===== src/rtl/orao_pkg.sv =====
// Shared types and constants for the Orao cassette-input stage.
package orao_pkg;

    typedef enum logic [2:0] {
        IDLE  = 3'd0,
        FILL  = 3'd1,
        PLAY  = 3'd2,
        DRAIN = 3'd3
    } tape_state_t;

    // CPU address of the tape input port read by orao_io.
    localparam logic [15:0] TAPE_PORT_ADDR = 16'h87FF;

endpackage


===== src/rtl/tape_bit_fifo.sv =====
// One-bit-wide sample FIFO. Push into a full FIFO and pop from an empty one are
// ignored here; the parent decides what those events mean. Flush wins over push/pop.
module tape_bit_fifo #(
    parameter int DEPTH = 16,
    localparam int AW = $clog2(DEPTH)
) (
    input  logic        clk,
    input  logic        reset_n,
    input  logic        push,
    input  logic        pop,
    input  logic        flush,
    input  logic        din,
    output logic        dout,
    output logic [AW:0] count,
    output logic        full,
    output logic        empty
);

    logic          mem [DEPTH];
    logic [AW-1:0] wr_ptr_reg;
    logic [AW-1:0] rd_ptr_reg;
    logic          do_push;
    logic          do_pop;

    assign full    = (count == (AW+1)'(DEPTH));
    assign empty   = (count == '0);
    assign do_push = push && !full && !flush;
    assign do_pop  = pop && !empty && !flush;

    // Head of queue is presented combinationally; the parent registers it on a pop.
    assign dout = mem[rd_ptr_reg];

    // Sample storage; contents need no reset because count guards every read.
    always_ff @(posedge clk) begin
        if (do_push) begin
            mem[wr_ptr_reg] <= din;
        end
    end

    // Pointer and occupancy bookkeeping; pointers wrap naturally at a power-of-two depth.
    always_ff @(posedge clk or negedge reset_n) begin
        if (!reset_n) begin
            wr_ptr_reg <= '0;
            rd_ptr_reg <= '0;
            count      <= '0;
        end else if (flush) begin
            wr_ptr_reg <= '0;
            rd_ptr_reg <= '0;
            count      <= '0;
        end else begin
            if (do_push) wr_ptr_reg <= wr_ptr_reg + 1'b1;
            if (do_pop)  rd_ptr_reg <= rd_ptr_reg + 1'b1;
            case ({do_push, do_pop})
                2'b10:   count <= count + 1'b1;
                2'b01:   count <= count - 1'b1;
                default: count <= count;
            endcase
        end
    end

endmodule


===== src/rtl/orao_tape_player.sv =====
// Cassette-input stage: thresholds downloaded audio bytes into 1-bit samples,
// buffers them, and hands one sample to the CPU per group of tape-port reads.
module orao_tape_player
    import orao_pkg::*;
#(
    parameter int          FIFO_DEPTH    = 16,
    parameter logic [7:0]  TAPE_INDEX    = 8'h01,
    parameter logic [7:0]  THRESHOLD     = 8'h80,
    parameter int          READS_PER_SMP = 2,
    parameter int          TIMEOUT_CYC   = 75_000_000
) (
    input  logic        clk,
    input  logic        reset_n,
    input  logic        ce,
    input  logic [15:0] cpu_addr,
    input  logic        ioctl_download,
    input  logic [7:0]  ioctl_index,
    input  logic        ioctl_wr,
    input  logic [7:0]  ioctl_dout,
    output logic        ioctl_wait,
    output logic [7:0]  tape_data,
    output logic        tape_active,
    output logic        tape_underrun,
    output logic        tape_overflow
);

    localparam int              AW       = $clog2(FIFO_DEPTH);
    localparam logic [AW:0]     HALF_LVL = (AW+1)'(FIFO_DEPTH / 2);
    localparam logic [AW:0]     WAIT_LVL = (AW+1)'(FIFO_DEPTH - 2);
    localparam logic [3:0]      RD_LAST  = 4'(READS_PER_SMP - 1);
    localparam logic [26:0]     TO_LIMIT = 27'(TIMEOUT_CYC);

    tape_state_t state_reg, state_next;
    logic        sel_reg;
    logic [15:0] prev_addr_reg;
    logic [3:0]  rd_cnt_reg;
    logic [26:0] to_cnt_reg;

    logic        sel_dl, rise, fall, read_evt, timeout_hit, normal, playing;
    logic        wr_attempt, push_req, pop_req, flush, push_ok, pop_ok;
    logic        fifo_dout, fifo_full, fifo_empty;
    logic [AW:0] count, count_next;

    assign sel_dl      = ioctl_download && (ioctl_index == TAPE_INDEX);
    assign rise        = sel_dl && !sel_reg;
    assign fall        = !sel_dl && sel_reg;
    assign read_evt    = ce && (cpu_addr == TAPE_PORT_ADDR) && (prev_addr_reg != TAPE_PORT_ADDR);
    assign timeout_hit = (state_reg != IDLE) && (to_cnt_reg >= TO_LIMIT);
    // A download restart beats a timeout abort, which beats ordinary traffic.
    assign normal      = !rise && !timeout_hit;
    assign playing     = (state_reg == PLAY) || (state_reg == DRAIN);
    assign wr_attempt  = ioctl_wr && sel_dl && (state_reg != IDLE);
    assign push_req    = normal && wr_attempt;
    // Read events only advance playback once the CPU is being fed (PLAY/DRAIN).
    assign pop_req     = normal && playing && read_evt && (rd_cnt_reg == RD_LAST);
    assign flush       = rise || timeout_hit;
    assign push_ok     = push_req && !fifo_full;
    assign pop_ok      = pop_req && !fifo_empty;

    tape_bit_fifo #(.DEPTH(FIFO_DEPTH)) u_fifo (
        .clk     (clk),
        .reset_n (reset_n),
        .push    (push_req),
        .pop     (pop_req),
        .flush   (flush),
        .din     (ioctl_dout >= THRESHOLD),
        .dout    (fifo_dout),
        .count   (count),
        .full    (fifo_full),
        .empty   (fifo_empty)
    );

    // Occupancy after this edge, so registered outputs line up with the FIFO.
    always_comb begin
        count_next = count;
        if (flush)                  count_next = '0;
        else if (push_ok && !pop_ok) count_next = count + 1'b1;
        else if (pop_ok && !push_ok) count_next = count - 1'b1;
    end

    // Next playback state.
    always_comb begin
        state_next = state_reg;
        if (rise) begin
            state_next = FILL;
        end else if (timeout_hit) begin
            state_next = IDLE;
        end else begin
            case (state_reg)
                FILL:    if (fall || count >= HALF_LVL) state_next = PLAY;
                PLAY:    if (fall) state_next = DRAIN;
                DRAIN:   if (pop_req && count_next == '0) state_next = IDLE;
                default: state_next = state_reg;
            endcase
        end
    end

    // State, edge history, counters and all registered outputs.
    always_ff @(posedge clk or negedge reset_n) begin
        if (!reset_n) begin
            state_reg     <= IDLE;
            sel_reg       <= 1'b1;  // forces a fresh download edge after reset
            prev_addr_reg <= '0;
            rd_cnt_reg    <= '0;
            to_cnt_reg    <= '0;
            ioctl_wait    <= 1'b0;
            tape_data     <= 8'h00;
            tape_active   <= 1'b0;
            tape_underrun <= 1'b0;
            tape_overflow <= 1'b0;
        end else begin
            state_reg   <= state_next;
            sel_reg     <= sel_dl;
            if (ce) prev_addr_reg <= cpu_addr;

            tape_active <= (state_next != IDLE);
            // Two slots of headroom absorb a write already in flight when wait rises.
            ioctl_wait  <= (state_next != IDLE) && (count_next >= WAIT_LVL);

            if (rise || read_evt || wr_attempt) to_cnt_reg <= '0;
            else if (to_cnt_reg != '1)          to_cnt_reg <= to_cnt_reg + 1'b1;

            if (flush) begin
                rd_cnt_reg <= '0;
            end else if (playing && read_evt) begin
                rd_cnt_reg <= (rd_cnt_reg == RD_LAST) ? 4'd0 : rd_cnt_reg + 4'd1;
            end

            if (rise) begin
                tape_underrun <= 1'b0;
                tape_overflow <= 1'b0;
            end else if (normal) begin
                if (push_req && fifo_full)  tape_overflow <= 1'b1;
                if (pop_req && fifo_empty)  tape_underrun <= 1'b1;
            end

            if (!rise && timeout_hit) tape_data <= 8'h00;
            else if (pop_ok)          tape_data <= {8{fifo_dout}};
        end
    end

endmodule


===== config.mk =====
export PLATFORM = asap7
export DESIGN_NAME = orao_tape_player
export DESIGN_NICKNAME = d
export VERILOG_FILES = /design/src/rtl/orao_pkg.sv /design/src/rtl/tape_bit_fifo.sv /design/src/rtl/orao_tape_player.sv
export SDC_FILE = /design/constraint.sdc
export NUM_CORES = 1
export LEC_CHECK = 0
export ABC_AREA = 1
export BUFFER_PORTS_ARGS = -buffer_cell BUFx2_ASAP7_75t_R
export CAP_MARGIN = 20
export CORE_ASPECT_RATIO = 0.7
export CORE_MARGIN = 0.5
export CORE_UTILIZATION = 50
export CORNER = WC
export CTS_CLUSTER_SIZE = 40
export DETAILED_ROUTE_END_ITERATION = 12
export HOLD_SLACK_MARGIN = 10.0
export PLACE_DENSITY = 0.73
export SYNTH_ARGS = -nofsm -noshare
export SYNTH_HDL_FRONTEND = slang
export SYNTH_HIERARCHICAL = 1
export SYNTH_MINIMUM_KEEP_SIZE = 0
export SYNTH_SLANG_ARGS = --single-unit

===== constraint.sdc =====
# times in ps, capacitances in fF
create_clock -name clk -period 840 [get_ports clk]
set_clock_uncertainty 20 [all_clocks]
set_input_delay 126 -clock clk [delete_from_list [all_inputs] [get_ports clk]]
set_output_delay 126 -clock clk [all_outputs]
set_load 2 [all_outputs]

# After elaboration in Yosys (flattened, before gate mapping)
# Memory sizes are Yosys's and may differ from the RTL's.
# Cells that the tools add are included.
# op_classes
addsub	6
n_mux	30
magnitude_cmp	4
reduce_logical	54
eq_ne	11
# op_table
operator	count
two-way mux 27 bit	2
two-way mux 4 bit	7
adder 27 x 1 -> 27 bit, second input constant	1
greater-or-equal comparator 27 bit, second input constant	1
!= test 27 bit, second input constant	1
logical AND 1 bit	25
two-way mux 5 bit	4
equality test 16 bit, second input constant	1
two-way mux 8 bit	2
!= test 16 bit, second input constant	1
nonzero test 2 bit	8
two-way mux 3 bit	5
adder 4 x 1 -> 4 bit, second input constant	3
greater-or-equal comparator 5 x 4 -> 1 bit, second input constant	2
zero test 5 bit	2
case mux 5 bit (2 select lines)	1
zero test 1 bit	9
case mux 3 bit (3 select lines)	1
nonzero test 3 bit	3
equality test 8 x 1 -> 1 bit, second input constant	1
greater-or-equal comparator 8 bit, second input constant	1
two-way mux 1 bit	8
equality test 3 x 2 -> 1 bit, second input constant	2
adder 5 x 1 -> 5 bit, second input constant	1
8 further kinds	13
# word_totals
elab_cells	119
inputBits	37
ramBits	16
mem_count	1
register_bits	76
# mem_list
name	words	word_bits	read_ports	rd_clocked_by_memory_dff	wr	line_no	rtl
u_fifo.mem	16	1	1	0	1	tape_bit_fifo.sv:19	logic mem [DEPTH];

# Longest topological paths before layout
# Gate-level depths: netlist of run 1.
# depth
ltp_word	21
mapped_depth	21
mapped_depth_nobuf	19

# Cells and area by module
# Netlist of run 1, hierarchy kept.
# by_module_without_submodules
mod	area_per_inst_um2	cells_each	instances	seq_area_each_um2
orao_tape_player	60.434	477	1	21.228
tape_bit_fifo	26.025	208	1	9.594

# Worst setup path before layout of run 1
# No wires, ideal clock.
# synth_path
path_kind	flip-flop to flip-flop
startpoint	register to_cnt_reg[12]
endpoint	register u_fifo.count[3]
setup_ps	34.8
stages_incl_launch_ff	21
t_arrival_ps	834.6
setup_slack_ps	-49.5
n_path_buf	2
path_cell_list	DFFASRHQNx1 -> INVx1 -> NOR2x1 -> NAND2x1 -> NOR2x1 -> NAND2x1 -> OAI21x1 -> AOI21x1 -> BUFx3 -> INVx1 -> BUFx12f -> INVx5 -> AND2x4 -> INVx2 -> AOI21x1 -> NAND2x2 -> FAx1 -> FAx1 -> XNOR2x2 -> XOR2x2 -> AO21x1
# synth_lines
element	line_no	rtl
from (decl)	orao_tape_player.sv:37	logic [26:0] to_cnt_reg;
from (signal assigned)	orao_tape_player.sv:121	else if (to_cnt_reg != '1) to_cnt_reg <= to_cnt_reg + 1'b1;
greater-or-equal comparator 27 bit (*)	orao_tape_player.sv:48	assign timeout_hit = (state_reg != IDLE) && (to_cnt_reg >= TO_LIMIT);
logical AND 1 bit (*)	orao_tape_player.sv:48	
logical OR 1 bit (*)	orao_tape_player.sv:56	assign flush = rise || timeout_hit;
via flush	orao_tape_player.sv:40	logic wr_attempt, push_req, pop_req, flush, push_ok, pop_ok;
zero test 1 bit	tape_bit_fifo.sv:27, tape_bit_fifo.sv:28	
logical AND 1 bit, on equally long branches	tape_bit_fifo.sv:28, tape_bit_fifo.sv:27	
equality test 2 x 1 -> 1 bit or equality test 2 bit (tied branches)	tape_bit_fifo.sv:53	case ({do_push, do_pop})
case mux 5 bit (2 select lines)	tape_bit_fifo.sv:53	
two-way mux 5 bit	tape_bit_fifo.sv:46	end else if (flush) begin
to (signal assigned)	tape_bit_fifo.sv:54	2'b10: count <= count + 1'b1;
to (signal assigned)	tape_bit_fifo.sv:55	2'b01: count <= count - 1'b1;
to (signal assigned)	tape_bit_fifo.sv:56	default: count <= count;
to (decl)	tape_bit_fifo.sv:14	output logic [AW:0] count,
# The timed path passes the listed nets; every way through them passes the cells marked *.
# A chain may end at the register's enable or synchronous reset.

# Final worst setup path of run 1
# layout_path
startpoint	register to_cnt_reg[15]
endpoint	register u_fifo.count[3]
# layout_lines
element	line_no	rtl
greater-or-equal comparator 27 bit (*)	orao_tape_player.sv:48	
logical AND 1 bit (*)	orao_tape_player.sv:48	
zero test 1 bit (*)	orao_tape_player.sv:50	assign normal = !rise && !timeout_hit;
logical AND 1 bit (*)	orao_tape_player.sv:50	
logical AND 1 bit (*)	orao_tape_player.sv:53	assign push_req = normal && wr_attempt;
via push_req	orao_tape_player.sv:40	
logical AND 1 bit (*) (2 in a row)	tape_bit_fifo.sv:27	assign do_push = push && !full && !flush;
equality test 2 x 1 -> 1 bit or equality test 2 bit (tied branches)	tape_bit_fifo.sv:53	
case mux 5 bit (2 select lines)	tape_bit_fifo.sv:53	
two-way mux 5 bit	tape_bit_fifo.sv:46	
# Marked as above.

==> metrics.cfg, run 1 <==
[worst_setup_path]
critPathSlowestCell=DFFASRHQNx1
critPathLaunchType=flip-flop
critPathBufInv=2
worstSetupPathType=flip-flop to flip-flop
cp_common_cell=NAND2x1
critPathTopFamily=simple AND/OR/NAND/NOR gates
crit_arrival_ps=850
path_cells=NAND2x1, NOR2x1, INVx1, NOR2x1, NAND2x1, OAI21x1, AOI21x1, NAND2x1, INVx1, AND2x4, OAI21x1, NAND2x2, FAx1, FAx1, XNOR2x2, XOR2x2, AO21x1
critPathMaxFanout=7
cpPeakStageDelay_ps=118
cp-end-kind=flip-flop
cp.required_ps=886

[synthesis]
synth_area_leaders=DFFASRHQNx1, NAND2x1, NOR2x1, OAI21x1, DFFHQNx1
yosys.area_share.simple=0.337
syn-instance-count=685
synth_cell_types=38
synth_compound_area_frac=0.184
synth_xor_xnor_area_share=0.0390
synth_top_area_frac=0.303
synth_warnings=33
synth_comb_area_leader=simple AND/OR/NAND/NOR gates
ys_ff_latch=85
synth-async-reset-ratio=0.812
synth-adder-area-share=0.00472
synth_area_um2=86.5
syn_avg_cell_area_um2=0.126
ys.flop_type=DFFASRHQNx1
ys_seq_area_frac=0.356
yosysTopAreaCell=DFFASRHQNx1

[cts]
numClockSinks=85
clock_path_buffers=2
clkLatencyLatePin_ps=97
htree_levels=3
cts_made_buffers=9
cts_root_buf=BUFx4
clk_pin_slew_ps=43
cts_tree=built
holdBufCountCts=0
ctsResizeCount=0

[final_layout]
n_antenna_cell=0
drive_above_1_share=0.207
fillers=879
largest_reg_flops=27
nNetsFinal=831
final_core_util=0.564
syn2layout_area_growth_pct=10.4

[drt]
drt_pre_antenna_iters=3
drcViolationCount=0
ant_nets=0
routedWlPerCell_um=1.66
drtIter0Drc=89
via_per_inst=6.76
drt-total-wl_mm=1.46
vias=5926

[timing]
max-slew-margin-rel=0.165
setup_viol=0
setup_tns_ps=0
holdWs_ps=30.0
worstMarginPinSlew_ps=267
fmax_mhz=1240
drv_slew=0
fin_ws_ps=36.0
finalWorstPathRequiredPeriod_ps=804
rsz0062_at_grt=no
finalHoldViolCount=0
fin_crit_sh=0.957

[grt]
use_m4=0.0218
grt.total_usage=0.0918
grt.overflow.total=0
grt_pass1_vias=5620
m2_usage=0.229
grt_pass1_wl_mm=2.48
m3_usage=0.181
grt_busiest_layer=M2
grt_max_degree=41

[power]
pwr-share-seq=0.405
p_sw_frac=0.405
p_leak_nw=1050
total_power_mw=0.244
p_per_area_nw_per_um2=2560
cellInternalPower_mw=0.144
clockPowerShare=0.229
comb_power_share=0.366
p_switching_mw=0.0988
ir_drop_v=0.00172

[worst_hold_path]
holdCritPathClass=primary input to asynchronous set/reset pin

[die]
num_io_pins=49
initial_core_util=0.511
coreArea_um2=169
fp.dieW_um=16.7
die_h_um=12.0
dieArea_um2=201
num_rows=40

[job]
maxCapViolCount=0

[placement]
dp_hpwl_mm=1.15
port_buffers=41
place_ws_ps=5.86
gp_congestion=0.540

[outcome]
status=finished, final reports clean

cell families after synthesis:
| kind of cell | Yosys count |
|---|---|
| xor gates and xnor gates | 21 |
| other | 2 |
| adders and majority gates | 2 |
| and+or+nand+nor | 300 |
| AOI/OAI and AO/OA | 149 |
| DFF | 85 |
| buffers and inverters | 126 |
cell usage after synthesis, types with 13 or more instances:
cell	number
BUFx2	19
OR3x1	21
NAND3x1	19
NAND2x1	80
OAI21x1	48
AND2x2	26
INVx1	96
AND3x1	31
OA21x2	23
DFFHQNx1	16
DFFASRHQNx1	69
NOR2x1	79
AOI21x1	24
AO21x1	46
XOR2x2	13
worst reg2reg max path: cells and delay by family, from the launching register on:
kind,cells,stage delay [ps]
AO/OA/AOI/OAI,4,136
XOR/XNOR,2,115
flip-flops,1,118
AND/OR/NAND/NOR,7,226
adder cells (fa/ha/maj),2,113
buffers and inverters,2,45
cell usage in the layout (no fill, tap or decap), types with 5 or more instances in the layout:
master,n
TIEHIx1,69
AND5x1,6
NAND2x1,80
XOR2x2,13
BUFx4,9
AND4x1,8
BUFx2,53
DFFASRHQNx1,69
OAI21x1,48
AO21x1,46
AOI21x1,24
AND2x2,26
OR3x1,21
DFFHQNx1,16
XNOR2x2,8
NOR2x1,79
OR2x2,6
NAND3x1,19
OA21x2,23
INVx1,95
AND3x1,31
INVx2,5
repair_timing:
item,in CTS,in global routing
setup buffers,0,3
endpoints found under the hold margin,0,0
setup endpoints to repair,0,1
per-layer routing:
| layer | vias to the layer above | wire (µm) |
|---|---|---|
| M2 | 3265 | 628 |
| M4 | 36 | 86 |
| M1 | 2364 | - |
| M7 | - | 0 |
| M5 | 0 | 25 |
| M3 | 261 | 717 |
| M6 | 0 | 0 |
power by group through the flow:
stage	sequential (mW)	clock, mW	combinational, mW
2_1_floorplan	0.0980	0	0.0802
3_3_place_gp	0.101	0	0.0876
3_5_place_dp	0.101	0	0.0890
4_1_cts	0.0988	0.0573	0.0893
5_1_grt	0.0999	0.0601	0.0945
6_report	0.0987	0.0559	0.0894
cell type report:
class	instances	area, µm²	area share
repair buffers	54	3.95	0.0414
inverters	101	4.55	0.0477
tie cells	69	3.02	0.0316
flip-flops and latches	85	30.8	0.323
well taps	80	2.33	0.0244
clock inverters	5	0.714	0.00749
clock buffers	11	1.15	0.0121
multi-input cells	472	48.9	0.512
per-stage QoR:
step	cells	instance area, µm²
final	877	95.4
after floorplan	752	89.5
after detailed placement	858	93.3
after global routing	877	95.4
after global placement	858	93.3
after CTS	874	95.2
final timing paths:
path	to	start	slack, ps	cells after the start
setup reg to reg	u_fifo/count[3]$_DFFE_PN0P_	to_cnt_reg[15]$_DFFE_PN0P_	36	17
hold / removal	prev_addr_reg[11]$_DFFE_PN0P_	reset_n	30	1
hold reg to reg	to_cnt_reg[21]$_DFFE_PN0P_	to_cnt_reg[21]$_DFFE_PN0P_	67	1
setup / recovery	u_fifo/count[3]$_DFFE_PN0P_	to_cnt_reg[15]$_DFFE_PN0P_	36	17
min in group clk	prev_addr_reg[11]$_DFFE_PN0P_	cpu_addr[11]	36	2
max in group asynchronous	u_fifo/count[2]$_DFFE_PN0P_	reset_n	571	2
No activity file was read; power rests on OpenSTA's default activity.
==> run 2, diff against run 1 <==
Settings changed: BUFFER_PORTS_ARGS -buffer_cell BUFx2_ASAP7_75t_R to unset, CTS_BUF_LIST set to BUFx2_ASAP7_75t_R BUFx4_ASAP7_75t_R BUFx8_ASAP7_75t_R, DONT_BUFFER_PORTS set to 1, PLACE_DENSITY 0.73 to 0.7.
==> run 2 against run 1 <==
Against the previous run: hold slack lost 19 ps; register-to-register slack lost 4 ps; fmax shrank 0.52%; clock power shrank 3%; sequential power is essentially flat.
==> metrics.cfg, run 2 (synthesis results as in run 1) <==
[power]
p_per_area_nw_per_um2=2510  ; -1.9%
ir_drop_v=0.00147  ; -14%
p_leak_nw=1040  ; -0.16%
total_power_mw=0.239  ; -2.1%

[timing]
max-slew-margin-rel=0.169  ; +0.00448
setup_viol=0  ; unchanged
fmax_mhz=1240  ; -0.52%
worstMarginPinSlew_ps=266  ; -1.43 ps
finalWorstPathRequiredPeriod_ps=808  ; +4.16 ps
drv_slew=0  ; unchanged
finalHoldViolCount=0  ; unchanged
fin_crit_sh=0.962  ; +0.00496

[drt]
drt-total-wl_mm=1.50  ; +2.7%
via_per_inst=6.81  ; +0.78%
ant_nets=0  ; unchanged
wl_m2_um=649  ; +3.3%
routed.top_layer=M5
drtIter0Drc=115  ; +29%
drcViolationCount=0  ; unchanged
drt_pre_antenna_iters=3  ; unchanged
wl_m3_um=703  ; -2.0%
routedWlPerCell_um=1.72  ; +3.3%
vias=5938  ; +0.20%
wl_m4_um=118  ; +37%

[grt]
grt.overflow.total=0  ; unchanged
grt.total_usage=0.0939  ; +0.00209
grt_pass1_wl_mm=2.53  ; +1.9%
grt_pass1_vias=5630  ; +0.18%
grt_max_degree=70  ; +71%

[die]
num_rows=40  ; unchanged
num_io_pins=49  ; unchanged
fp.dieW_um=16.7  ; unchanged
dieArea_um2=201  ; unchanged
die_h_um=12.0  ; unchanged
initial_core_util=0.511  ; unchanged
coreArea_um2=169  ; unchanged

[worst_setup_path]
crit_arrival_ps=857  ; +7 ps
worstSetupPathType=flip-flop to flip-flop
cp.required_ps=889  ; +3 ps
critPathMaxFanout=7  ; unchanged
critPathLaunchType=flip-flop
cp-end-kind=flip-flop

[cts]
cts_root_buf=BUFx4
numClockSinks=85  ; unchanged
clock_path_buffers=2  ; unchanged
htree_levels=3  ; unchanged
clk_pin_slew_ps=45  ; +2 ps
cts_made_buffers=9  ; unchanged
cts_tree=built
clkLatencyLatePin_ps=98  ; about the same

[placement]
gp_congestion=0.562  ; +3.9%
post_dp_cell_area_um2=90.3  ; -3.2%
port_buffers=0  ; -100%
dp_hpwl_mm=1.14  ; -0.33%

[final_layout]
syn2layout_area_growth_pct=10.1
fin_area_um2=95.2  ; -0.21%
final-seq-area_um2=30.8  ; unchanged
nNetsFinal=826  ; -0.60%
fillers=884  ; +0.57%
layout_common_cells=INVx1, NAND2x1, NOR2x1, DFFASRHQNx1, TIEHIx1
n_antenna_cell=0  ; unchanged
layout_commonest_cell=INVx1
drive_above_1_share=0.201  ; -0.00627
largest_reg_flops=27  ; unchanged
multi_input_area_um2=49.0  ; +0.24%

[outcome]
status=finished, final reports clean

[job]
maxCapViolCount=0  ; unchanged

[worst_hold_path]
holdCritPathClass=primary input to asynchronous set/reset pin

-- run 2: cell count changes in the layout (fill, tap and decap cells not counted), sizes merged --
cell / change
INV: +2
BUF: -8
AOI21: +1
-- run 2: repair_timing --
action,4_1_cts,5_1_grt
setup buffers,0,8
hold buffers,30,1
endpoints found under the hold margin,84,1
setup endpoints to repair,0,1
-- run 2: worst paths after layout --
kind | end | depth (start not counted) | startpoint | slack, ps
max | u_fifo/count[3]$_DFFE_PN0P_ | 19 | to_cnt_reg[15]$_DFFE_PN0P_ | 32
min | prev_addr_reg[13]$_DFFE_PN0P_ | 1 | reset_n | 11
max reg2reg | u_fifo/count[3]$_DFFE_PN0P_ | 19 | to_cnt_reg[15]$_DFFE_PN0P_ | 32
min reg2reg | to_cnt_reg[21]$_DFFE_PN0P_ | 1 | to_cnt_reg[21]$_DFFE_PN0P_ | 68
max in group asynchronous | sel_reg$_DFF_PN1_ | 1 | reset_n | 698
min in group clk | prev_addr_reg[12]$_DFFE_PN0P_ | 2 | ce | 16
-- run 2: final cells by class --
cell class / count / share of cell area
Clock buffer: 9 / 0.00965
Tie cell: 69 / 0.0317
Multi-Input combinational cell: 473 / 0.515
Timing Repair Buffer: 48 / 0.0394
Clock inverter: 7 / 0.00873
Inverter: 101 / 0.0478
Sequential cell: 85 / 0.324
Tap cell: 80 / 0.0245
-- run 2: metal layers --
metal	global-route usage	vias up
M3	0.175	280
M6	0	0
M4	0.0262	28
M7	0	-
M2	0.243	3274
M5	0.0186	0
M1	-	2356
-- run 2: where the power goes --
| part | leakage [nW] | internal [mW] | switching, mW |
|---|---|---|---|
| Clock | 24.9 | 0.0188 | 0.0353 |
| Combinational | 829 | 0.0355 | 0.0495 |
| Sequential | 190 | 0.0854 | 0.0134 |
-- run 2: stage by stage --
stage	util	setup slack, ps	setup TNS, ps	instances	hold WS (ps)
final	0.563	31.9	0	872	10.9
after global routing	0.563	-1.86	-1.86	872	10.8
after CTS	0.558	11.8	0	862	10.1
after detailed placement	0.534	21.5	0	816	68.5
after global placement	0.534	29.5	0	816	66.2
after floorplan	-	-14.4	-14.4	752	62.7
-- run 2: worst max-delay path, cell delays in order, from the launching register on --
cell	delay [ps]
DFFASRHQNx1	117
NAND2x1	34
NOR2x1	28
INVx1	20
NOR2x1	19
NAND2x1	21
OAI21x1	27
AOI21x1	51
BUFx6f	41
NAND2x1	18
INVx1	23
AND2x4	33
INVx2	11
AOI21x1	28
NAND2x2	34
FAx1	74
FAx1	51
XNOR2x2	50
XOR2x2	49
AO21x1	27
